`src/rtl/hack_alu_pipe.sv`:
```
// hack_alu_pipe: two-stage pipelined Hack ALU with an accumulator operand.
// S1 conditions the operands and runs the add/and core.
// S2 applies the output negate and derives the result flags.
// A ready/valid handshake on both sides lets backpressure stall the whole pipe.
// An interlock holds acc_sel operations until the pipe is empty, so they
// always read the most recently consumed result.
module hack_alu_pipe #(
    parameter int WIDTH = 16
) (
    input  logic             clk,
    input  logic             rst,
    input  logic             in_valid,
    output logic             in_ready,
    input  logic [WIDTH-1:0] x,
    input  logic [WIDTH-1:0] y,
    input  logic [5:0]       ctrl,
    input  logic             acc_sel,
    output logic             out_valid,
    input  logic             out_ready,
    output logic [WIDTH-1:0] o,
    output logic             zr,
    output logic             ng,
    output logic             cy,
    output logic             ov,
    output logic [WIDTH-1:0] acc
);

    // S1 state
    logic             s1_valid_reg;
    logic [WIDTH-1:0] s1_r_reg;
    logic             s1_cy_reg;
    logic             s1_ov_reg;
    logic             s1_no_reg;

    // S2 state (the presented result)
    logic             out_valid_reg;
    logic [WIDTH-1:0] o_reg;
    logic             zr_reg;
    logic             ng_reg;
    logic             cy_reg;
    logic             ov_reg;

    // Accumulator: the last result taken by the consumer
    logic [WIDTH-1:0] acc_reg;

    // Handshake and pipeline control
    logic en;
    logic accept;
    logic out_hs;

    // Operand datapath: index 0 is the X side, index 1 is the Y side
    logic [WIDTH-1:0] opnd_raw [2];
    logic [WIDTH-1:0] opnd_n   [2];

    // Core results feeding S1
    logic [WIDTH:0]   sum_ext;
    logic [WIDTH-1:0] r_next;
    logic             cy_next;
    logic             ov_next;

    // S2 result before registering
    logic [WIDTH-1:0] o_next;

    assign en       = !out_valid_reg || out_ready;
    // The acc_sel interlock waits until no older result is still pending.
    // Such a result would change acc after this operation had already read it.
    assign in_ready = !rst && en && !(acc_sel && (s1_valid_reg || out_valid_reg));
    assign accept   = in_valid && in_ready;
    assign out_hs   = out_valid_reg && out_ready;

    assign opnd_raw[0] = acc_sel ? acc_reg : x;
    assign opnd_raw[1] = y;

    // Zero/negate conditioning for each operand.
    // X uses ctrl[5:4] (zx,nx) and Y uses ctrl[3:2] (zy,ny).
    generate
        for (genvar gi = 0; gi < 2; gi++) begin : g_opnd
            logic [WIDTH-1:0] opnd_z;
            assign opnd_z     = ctrl[5 - 2*gi] ? '0 : opnd_raw[gi];
            assign opnd_n[gi] = ctrl[4 - 2*gi] ? ~opnd_z : opnd_z;
        end
    endgenerate

    // Function core.
    // Carry and overflow belong to the add only, so they are forced low
    // for the AND function.
    assign sum_ext = {1'b0, opnd_n[0]} + {1'b0, opnd_n[1]};
    assign r_next  = ctrl[1] ? sum_ext[WIDTH-1:0] : (opnd_n[0] & opnd_n[1]);
    assign cy_next = ctrl[1] & sum_ext[WIDTH];
    assign ov_next = ctrl[1]
                   & (opnd_n[0][WIDTH-1] == opnd_n[1][WIDTH-1])
                   & (sum_ext[WIDTH-1] != opnd_n[0][WIDTH-1]);

    assign o_next = s1_no_reg ? ~s1_r_reg : s1_r_reg;

    // S1 register: capture an accepted operation, or take a bubble when the pipe advances
    always_ff @(posedge clk) begin
        if (rst) begin
            s1_valid_reg <= 1'b0;
            s1_r_reg     <= '0;
            s1_cy_reg    <= 1'b0;
            s1_ov_reg    <= 1'b0;
            s1_no_reg    <= 1'b0;
        end else if (en) begin
            s1_valid_reg <= accept;
            if (accept) begin
                s1_r_reg  <= r_next;
                s1_cy_reg <= cy_next;
                s1_ov_reg <= ov_next;
                s1_no_reg <= ctrl[0];
            end
        end
    end

    // S2 register: advance S1 into the output; result fields only change when S1 carries an op
    always_ff @(posedge clk) begin
        if (rst) begin
            out_valid_reg <= 1'b0;
            o_reg         <= '0;
            zr_reg        <= 1'b0;
            ng_reg        <= 1'b0;
            cy_reg        <= 1'b0;
            ov_reg        <= 1'b0;
        end else if (en) begin
            out_valid_reg <= s1_valid_reg;
            if (s1_valid_reg) begin
                o_reg  <= o_next;
                zr_reg <= (o_next == '0);
                ng_reg <= o_next[WIDTH-1];
                cy_reg <= s1_cy_reg;
                ov_reg <= s1_ov_reg;
            end
        end
    end

    // Accumulator: load the presented result whenever the consumer takes it
    always_ff @(posedge clk) begin
        if (rst) begin
            acc_reg <= '0;
        end else if (out_hs) begin
            acc_reg <= o_reg;
        end
    end

    assign out_valid = out_valid_reg;
    assign o         = o_reg;
    assign zr        = zr_reg;
    assign ng        = ng_reg;
    assign cy        = cy_reg;
    assign ov        = ov_reg;
    assign acc       = acc_reg;

endmodule

```
`config.mk`:
```
export PLATFORM = asap7
export DESIGN_NAME = hack_alu_pipe
export DESIGN_NICKNAME = d
export VERILOG_FILES = /design/src/rtl/hack_alu_pipe.sv
export SDC_FILE = /design/constraint.sdc
export NUM_CORES = 1
export LEC_CHECK = 0
export BUFFER_PORTS_ARGS = -buffer_cell BUFx2_ASAP7_75t_R
export CORE_ASPECT_RATIO = 0.8
export CORE_MARGIN = 1
export CORE_UTILIZATION = 40
export CORNER = BC
export DETAILED_ROUTE_END_ITERATION = 16
export GPL_ROUTABILITY_DRIVEN = 0
export PLACE_DENSITY = 0.71
export SLEW_MARGIN = 20
export SYNTH_ARGS = -nofsm -noshare
export SYNTH_HDL_FRONTEND = slang
export SYNTH_SLANG_ARGS = --single-unit
```
`constraint.sdc`:
```
# times in ps, capacitances in fF
create_clock -name clk -period 395 [get_ports clk]
set_input_delay 39.5 -clock clk [delete_from_list [all_inputs] [get_ports clk]]
set_output_delay 39.5 -clock clk [all_outputs]
set_load 10 [all_outputs]
```
# Word level (Yosys, flattened, before mapping)

Index checks and enable logic that the tools add are counted.

Register bits: 57
Input bits: 43
Word-level logic and storage cells: 42

Equality and inequality tests: 2
Add/sub/neg operators: 1
Reduce and logical (&&, ||, !) cells: 13
Muxes and demuxes: 7
Bitwise logic cells: 7

Operator list:

| kind                    | number |
|---|---|
| 2-to-1 mux 16 bit       | 7 |
| NOT 16 bit              | 3 |
| adder 16 x 16 -> 17 bit | 1 |
| AND 16 bit              | 1 |
| logical NOT 16 bit      | 1 |
| logical AND 1 bit       | 5 |
| AND reduction 2 bit     | 2 |
| AND 1 bit               | 3 |
| logical NOT 1 bit       | 3 |
| logical OR 1 bit        | 2 |
| == test 1 bit           | 1 |
| inequality test 1 bit   | 1 |

# Depth between registers and ports, before layout

Gate-level depths: netlist (run 1).

Depth after elaboration: 7
Gate-level depth with buffers: 13

# Worst setup path before layout (run 1)

No wires, ideal clock.

Path type: flip-flop to flip-flop
From: register acc_reg[0], in the netlist acc[0]
To: register s1_r_reg[8]
Path slack: 74.6 ps
Arrival time: 305.3 ps
Clock period less this slack: 320.4 ps
Required time: 379.9 ps
Setup time: 15.1 ps
Cell stages (with the launch flop): 13
Path through: DFFHQNx1 > INVx1 > NAND2x1 > AO21x1 > AND4x2 > FAx1 > MAJx2 > MAJx2 > OA211x2 > XNOR2x2 > AND3x1 > OR4x1 > OA21x2

Word-level cells in the longest chain between the ends: 6

RTL lines:

| what                      | line | text |
|---|---|---|
| from (decl)               | 44   | `logic [WIDTH-1:0] acc_reg;` |
| from (signal assigned)    | 141  | `acc_reg <= o_reg;` |
| 2-to-1 mux 16 bit *       | 71   | `assign opnd_raw[0] = acc_sel ? acc_reg : x;` |
| 2-to-1 mux 16 bit *       | 79   | `assign opnd_z = ctrl[5 - 2*gi] ? '0 : opnd_raw[gi];` |
| NOT 16 bit                | 80   | `assign opnd_n[gi] = ctrl[4 - 2*gi] ? ~opnd_z : opnd_z;` |
| 2-to-1 mux 16 bit *       | 80   |  |
| adder 16 x 16 -> 17 bit * | 87   | `assign sum_ext = {1'b0, opnd_n[0]} + {1'b0, opnd_n[1]};` |
| 2-to-1 mux 16 bit *       | 88   | `assign r_next = ctrl[1] ? sum_ext[WIDTH-1:0] : (opnd_n[0] & opnd_n[1]);` |
| to (signal assigned)      | 107  | `s1_r_reg <= r_next;` |
| to (decl)                 | 30   | `logic [WIDTH-1:0] s1_r_reg;` |

Mark *: on every way between the ends. The rest lies on a longest branch, timed or not.
A chain may end at the register's enable or synchronous reset.

# Worst setup path after layout (run 1)

From: register acc_reg[3], in the netlist acc[3]
To: register s1_r_reg[11]

Same word-level chain as after synthesis.

==> results_dict.tcl, run 1 <==
set metrics [dict create \
    synth_seq_cells 56 \
    relSlewSlack_pct 44.7 \
    async_flop_share_pct 0 \
    register_area_um2 16.3 \
    critical_path_peak_fanout 4 \
    ctsResizeCount 0 \
    synth_comb_area_leader "simple AND/OR/NAND/NOR gates" \
    multi_input_comb_area_um2 48.9 \
    synthCells 586 \
    clk_pin_slew_ps 23 \
    fin_area_um2 78.2 \
    dpl.hpwl_mm 1.23 \
    die_h_um 13.9 \
    final_hold_viol_count 0 \
    wl_per_cell_um 2.09 \
    netlist_area_um2 71.1 \
    grt_max_degree 43 \
    post-route-period-util_pct 74.9 \
    synth_fa_ha_area_share_pct 2.13 \
    crit_arrival_ps 331 \
    core_um2 172 \
    power-per-cell-area_nw_per_um2 9870 \
    layout_common_cells "BUFx2 (80), INVx1 (59), XNOR2x2 (59)" \
    power_mw 0.772 \
    syn_avg_cell_area_um2 0.121 \
    io_buffers 80 \
    wl_m2_um 675 \
    m3_length_um 684 \
    cts_inserted_buffers 5 \
    skew_ps 3.69 \
    synth-xor-area-share_pct 17.4 \
    post-place-cells 724 \
    viasPerCell 7.33 \
    wl_m4_um 146 \
    vias 5367 \
    diodes 0 \
    max-clock-path-buffers 2 \
    grt_pass1_wl_mm 2.40 \
    clkLatencyLatePin_ps 46 \
    totalWireLength_mm 1.53 \
    reg2regPathDepth 11 \
    highest-signal-layer "M5" \
    hold_path_class "in2reg" \
    clock.fmax_ghz 3.38 \
    synth_cell_type_count 41 \
    peakVddDrop_mv 4.23 \
    cts_tree "built" \
    fin_cells 732 \
    cts_setup_buffers 0 \
    post_dp_cell_area_um2 77.0 \
    num_rows 43 \
    min_period_ps 296 \
    end_kind "flop" \
    drc 0 \
    final_nets 689 \
    grt_overflow 0 \
    synth_area_leaders "DFFHQNx1 (23%), XNOR2x2 (13%), OA211x2 (7.4%), NAND2x1 (6.8%), AO21x1 (4.7%)" \
    dr.pass1.iters 2 \
    fill_cells 864 \
    synth-seq-area-share_pct 23.0 \
    cts.sinks 56 \
    timing_worst_slew_pin_value_ps 177 \
    syn_nets 630 \
    cts-root-buf "BUFx4" \
    drv_slew 0 \
    drt_iter0_drc 160 \
    startpoint_type "flop" \
    outcome "completed" \
    synth_ff_type "DFFHQNx1" \
    io_pins 81 \
    required_ps 429 \
    yosys.area_share.simple_pct 25.4 \
    setup_viol 0 \
    yosysTopAreaCell "DFFHQNx1" \
    start_util_pct 41.2 \
    leakagePower_nw 54.3 \
    synth_compound_area_share_pct 23.9 \
    yosysWarnings 1 \
    ctsHoldBuffers 0 \
    holdPathStages 2 \
    h-tree-depth 2 \
    drive_gt1_share_pct 46.6 \
    syn2layout_area_growth_pct 10.0 \
    cap_viol_max_count 0 \
    final_common_cell "BUFx2" \
    die_area_um2 235 \
    crit_type "reg2reg" \
    die_width_um 16.9 \
    synth_top_area_share_pct 23.0 \
    hold-worst-slack_ps 11.2 \
    grt_pass1_vias 4936 \
    fin_tns_setup_ps 0 \
    grt_usage_pct 7.76 \
    rsz0062_at_grt "no" \
    ant_nets 0 \
]
==> power breakdown <==
part	leakage (nW)	internal, mW	switching, mW	total, mW
Clock	1.11	0.0827	0.0710	0.154
Combinational	44.0	0.180	0.185	0.365
Sequential	9.10	0.238	0.0161	0.254
==> final cells by class <==
type,count,share of cell area [%]
clock buffers,7,1.51
repair buffers,86,8.13
multi-input cells,434,62.5
clock inverters,1,0.0932
flip-flops and latches,56,20.9
well taps,86,3.21
inverters,62,3.64
==> routing by layer <==
metal  vias to the layer above  track usage (%)
M1                        2127                -
M2                        2912             20.2
M3                         297             14.3
M4                          31             2.44
M5                           0            0.834
M6                           0                0
M7                           -                0
==> worst paths after layout <==
path / to / start / slack, ps
worst max-delay path: s1_r_reg[11]$_SDFFE_PP0P_ / acc[3]$_SDFFE_PP0P_ / 99
worst min-delay path: s1_valid_reg$_SDFFE_PP0P_ / in_valid / 11
worst max register to register: s1_r_reg[11]$_SDFFE_PP0P_ / acc[3]$_SDFFE_PP0P_ / 99
worst min register to register: s1_cy_reg$_SDFFE_PP0P_ / s1_cy_reg$_SDFFE_PP0P_ / 50
==> synthesized netlist by cell type, types with 3 or more instances <==
master and instances:
OA21x2 20, INVx1 59, DFFHQNx1 56, AO22x1 3, AO21x1 38, OR5x1 5
AOI21x1 11, XOR2x2 17, BUFx2 27, NOR2x1 17, AO32x1 5, OA211x2 45
NOR3x1 3, OR2x2 11, AND4x1 5, OR3x1 37, NAND2x1 55, MAJx2 10
XNOR2x2 59, AND2x2 32, AND3x1 11, AND5x1 4, OR4x1 9, BUFx3 4
AOI22x1 4, OAI21x1 15
==> cell families after synthesis <==
logic type | Yosys count
and+or+nand+nor | 195
AOI/OAI and AO/OA | 151
buffers and inverters | 96
xor gates and xnor gates | 77
DFF | 56
adders and majority gates | 11
==> metrics by stage <==
stage	util, %	worst slack [ps]
finish	45.4	99.0
detailed placement	44.6	52.6
global route	45.4	93.3
floorplan	-	74.6
global placement	44.6	55.6
CTS	45.4	99.6
==> critical path, cell delays in order, from the launching register on <==
cell and delay, ps:
DFFHQNx1 39, INVx1 10, AND2x2 20, OA21x2 21
OR2x2 19, AO33x2 29, AO32x1 33, OR4x1 34
AND2x4 19, OR4x1 25, OA211x2 27, OAI21x1 9
Power figures use the tool's default switching activity.
==> run 2, diff against run 1 <==
- PLACE_DENSITY: 0.71 -> 0.73
- clock period: 395 -> 270 ps (I/O delays scaled with it)
==> results_dict.tcl, run 2 (synthesis results as in run 1) <==
set metrics [dict create \
    io_pins 81 \
    num_rows 43 \
    min_period_ps 287 \
    grt_overflow 0 \
    crit_type "reg2reg" \
    clk_pin_slew_ps 24 \
    clkLatencyLatePin_ps 46 \
    max-clock-path-buffers 2 \
    die_area_um2 235 \
    io_buffers 80 \
    outcome "finished, violations left" \
    cts-root-buf "BUFx4" \
    setup_viol 6 \
    dr.pass1.iters 4 \
    die_width_um 16.9 \
    grt_usage_pct 8.79 \
    end_kind "flop" \
    startpoint_type "flop" \
    final_common_cell "BUFx3" \
    cts.sinks 56 \
    timing_worst_slew_pin_value_ps 102 \
    fin_area_um2 87.8 \
    syn2layout_area_growth_pct 23.5 \
    fin_tns_setup_ps -52.1 \
    pre_cts_slack_ps -29.4 \
    drt_iter0_drc 85 \
    core_um2 172 \
    grt_pass1_wl_mm 2.71 \
    critical_path_peak_fanout 3 \
    diodes 0 \
    viasPerCell 7.08 \
    cts_inserted_buffers 5 \
    leakagePower_nw 62.7 \
    violations "negative setup slack" \
    drv_slew 0 \
    rsz0062_at_grt "yes" \
    layout_common_cells "BUFx3 (88), BUFx2 (82), XNOR2x2 (59)" \
    hold_path_class "in2reg" \
    final_nets 783 \
    skew_ps 3.46 \
    clock.fmax_ghz 3.49 \
    vias 5845 \
    power_mw 1.23 \
    relSlewSlack_pct 68.1 \
    required_ps 305 \
    peakVddDrop_mv 5.41 \
    cap_viol_max_count 0 \
    h-tree-depth 2 \
    power-per-cell-area_nw_per_um2 14000 \
    final_hold_viol_count 0 \
    grt_pass1_vias 5566 \
    fin_ws_ps -16.6 \
    post-route-period-util_pct 106 \
    ant_nets 0 \
    start_util_pct 41.2 \
    die_h_um 13.9 \
    post_dp_cell_area_um2 85.9 \
    wl_per_cell_um 2.03 \
    totalWireLength_mm 1.68 \
    dpl.hpwl_mm 1.38 \
    drive_gt1_share_pct 55.7 \
    cts_tree "built" \
    crit_arrival_ps 321 \
    grt_max_degree 42 \
    fin_cells 826 \
    post-place-cells 815 \
    drc 0 \
]
-- run 2: cell count changes in the layout (fill, tap and decap cells not counted), sizes merged --
| cell | change |
|---|---|
| INV | -1 |
| BUF | +94 |
| CKINVDC | +1 |
-- run 2: layout make-up --
| class | count | area (um2) |
|---|---|---|
| Clock buffer | 7 | 1.18 |
| Clock inverter | 1 | 0.321 |
| Fill cell | 893 | 84.6 |
| Inverter | 62 | 3.13 |
| Multi-Input combinational cell | 434 | 49.2 |
| Sequential cell | 56 | 16.3 |
| Tap cell | 86 | 2.51 |
| Timing Repair Buffer | 180 | 15.1 |
-- run 2: final timing paths --
check / startpoint / end / slack (ps) / depth (start not counted)
max: acc[3]$_SDFFE_PP0P_ / s1_r_reg[11]$_SDFFE_PP0P_ / -17 / 11
min: in_valid / s1_valid_reg$_SDFFE_PP0P_ / 10 / 3
max reg2reg: acc[3]$_SDFFE_PP0P_ / s1_r_reg[11]$_SDFFE_PP0P_ / -17 / 11
min reg2reg: s1_cy_reg$_SDFFE_PP0P_ / s1_cy_reg$_SDFFE_PP0P_ / 51 / 2
-- run 2: critical path, stage by stage (launching register included) --
cell	delay (ps)
DFFHQNx1	44
INVx3	7
AND2x4	14
OA21x2	19
OR2x2	18
AO33x2	28
AO32x1	30
OR4x1	32
AND2x4	17
OR4x1	25
OA211x2	27
OAI21x1	10
-- run 2: routing by layer --
| layer | share of wire, % | routed length (um) | vias to the layer above | GRT usage, % |
|---|---|---|---|---|
| M1 | - | - | 2315 | - |
| M2 | 40 | 664 | 3149 | 21.0 |
| M3 | 48 | 807 | 340 | 17.8 |
| M4 | 10 | 175 | 41 | 2.50 |
| M5 | 1.7 | 29 | 0 | 1.15 |
| M6 | 0 | 0 | 0 | 0 |
| M7 | 0 | 0 | - | 0 |
-- run 2: per-stage QoR --
stage / utilization (%) / hold WS (ps)
2_1_floorplan: - / 29.6
3_3_place_gp: 49.8 / 47.3
3_5_place_dp: 49.8 / 47.7
4_1_cts: 50.8 / 8.72
5_1_grt: 50.9 / 8.58
6_report: 50.9 / 9.83
-- run 2: power breakdown --
part           total, mW  internal (mW)  switching [mW]  leakage, nW
combinational      0.623          0.328           0.294         52.5
sequential         0.371          0.348          0.0236         9.10
clock              0.234          0.123           0.111         1.16
-- run 2: timing repair --
item	4_1_cts	5_1_grt
setup buffers	0	1
hold buffers	2	0
cloned	0	0
resized for setup	1	3
endpoints found under the setup margin	5	12
endpoints found under the hold margin	2	0
pin swaps	2	10
==> run 3, diff against run 2 <==
- ABC_AREA: not set -> 1
==> results_dict.tcl, run 3 <==
set metrics [dict create \
    diodes 0 \
    layout_common_cells "AOI21x1 (82), BUFx2 (82), INVx1 (74)" \
    fin_tns_setup_ps 0 \
    min_period_ps 257 \
    post-route-period-util_pct 95.2 \
    crit_arrival_ps 294 \
    leakagePower_nw 55.6 \
    fin_ws_ps 13.0 \
    final_nets 766 \
    cap_viol_max_count 0 \
    clock.fmax_ghz 3.89 \
    hold_path_class "in2reg" \
    post-synth-top-count-cell "AOI21x1" \
    die_h_um 14.4 \
    end_kind "flop" \
    reg2regPathDepth 12 \
    syn2layout_area_growth_pct 11.1 \
    synth_cell_type_count 32 \
    cts_inserted_buffers 5 \
    required_ps 307 \
    drv_slew 0 \
    syn_nets 682 \
    grt_pass1_vias 5133 \
    fin_util_pct 45.7 \
    power-per-cell-area_nw_per_um2 12900 \
    wl_m2_um 675 \
    max-clock-path-buffers 2 \
    fill_cells 977 \
    synth_ff_type "DFFHQNx1" \
    power_mw 1.11 \
    max_stage_delay_ps 49 \
    grt_overflow 0 \
    critical_path_peak_fanout 4 \
    synthCells 638 \
    syn_avg_cell_area_um2 0.121 \
    synth_area_leaders "DFFHQNx1 (21%), AOI21x1 (12%), XOR2x2 (9.9%), NAND2x1 (7.6%), OAI21x1 (7.4%)" \
    netlist_area_um2 77.4 \
    die_area_um2 253 \
    synthTopCellsByCount "AOI21x1 (82), INVx1 (74), NAND2x1 (67)" \
    slowest_stage "DFFHQNx1" \
    cts-root-buf "BUFx4" \
    io_buffers 80 \
    timing_worst_slew_pin_value_ps 107 \
    relSlewSlack_pct 66.5 \
    fin_area_um2 86.0 \
    ctsResizeCount 0 \
    grt_max_degree 40 \
    cp_num_cells 12 \
    crit_path_cell_trace "AOI21x1 > AO21x1 > NAND2x1 > FAx1 > INVx1 > OAI21x1 > AOI21x1 > AOI21x1 > OAI21x1 > NOR2x1 > XNOR2x1 > AOI21x1" \
    start_util_pct 41.1 \
    cpMostUsedCell "AOI21x1" \
    yosysWarnings 1 \
    viasPerCell 6.91 \
    h-tree-depth 2 \
    cts_tree "built" \
    synth_seq_cells 56 \
    rsz0062_at_grt "no" \
    vias 5614 \
    m3_length_um 771 \
    outcome "completed" \
    clk_pin_slew_ps 22 \
    post_dp_cell_area_um2 84.8 \
    dr.pass1.iters 4 \
    ctsHoldBuffers 1 \
    pre_cts_slack_ps -2.16 \
    wl_per_cell_um 2.00 \
    path_buf_inv 1 \
    wl_m4_um 142 \
    yosysTopAreaCell "DFFHQNx1" \
    dpl.hpwl_mm 1.35 \
    peakVddDrop_mv 5.74 \
    hold-worst-slack_ps 7.21 \
    cts_setup_buffers 0 \
    drc 0 \
    synth_top_area_share_pct 21.1 \
    crit_type "reg2reg" \
    cts.sinks 56 \
    ant_nets 0 \
    grt_pass1_wl_mm 2.59 \
    post-place-cells 803 \
    highest-signal-layer "M5" \
    num_rows 45 \
    startpoint_type "flop" \
    async_flop_share_pct 0 \
    holdPathStages 2 \
    synth-seq-area-share_pct 21.1 \
    die_width_um 17.6 \
    core_um2 188 \
    totalWireLength_mm 1.63 \
    skew_ps 4.78 \
    drt_iter0_drc 93 \
    fin_cells 813 \
    final_hold_viol_count 0 \
    setup_viol 0 \
    drive_gt1_share_pct 39.3 \
    grt_usage_pct 7.87 \
    io_pins 81 \
    critPathTopFamily "compound AO/OA/AOI/OAI gates" \
    clkLatencyLatePin_ps 47 \
]
[run 3: report_power, final]
part / internal (mW) / total (mW) / leakage [nW] / switching, mW
Clock: 0.0980 / 0.201 / 0.919 / 0.103
Sequential: 0.344 / 0.363 / 9.12 / 0.0184
Combinational: 0.225 / 0.543 / 45.6 / 0.317
Total: 0.668 / 1.11 / 55.6 / 0.439
[run 3: cell type report]
class / instances / area (um2) / share of cell area (%)
multi-input cells: 462 / 52.9 / 61.6
flip-flops and latches: 56 / 16.3 / 19.0
well taps: 90 / 2.62 / 3.05
clock buffers: 7 / 0.977 / 1.14
inverters: 81 / 3.72 / 4.32
clock inverters: 1 / 0.102 / 0.119
repair buffers: 116 / 9.30 / 10.8
[run 3: cells by family after synthesis]
logic type,count (synthesis),share of synthesized area [%]
AO/OA/AOI/OAI,227,32.2
adder cells (fa/ha/maj),1,0.264
flip-flops,56,21.1
XOR/XNOR,57,11.9
buffers and inverters,120,10.5
AND/OR/NAND/NOR,177,24.0
[run 3: final timing paths]
kind / start / to / slack [ps]
worst max-delay path: acc[1]$_SDFFE_PP0P_ / s1_r_reg[10]$_SDFFE_PP0P_ / 13
worst min-delay path: rst / s1_cy_reg$_SDFFE_PP0P_ / 7
worst max register to register: acc[1]$_SDFFE_PP0P_ / s1_r_reg[10]$_SDFFE_PP0P_ / 13
worst min register to register: ov$_SDFFE_PP0P_ / ov$_SDFFE_PP0P_ / 37
[run 3: per-layer routing]
metal	vias up	global-route usage [%]
M3	262	15.5
M1	2246	-
M5	0	1.49
M4	50	1.90
M7	-	0
M6	0	0
M2	3056	19.2
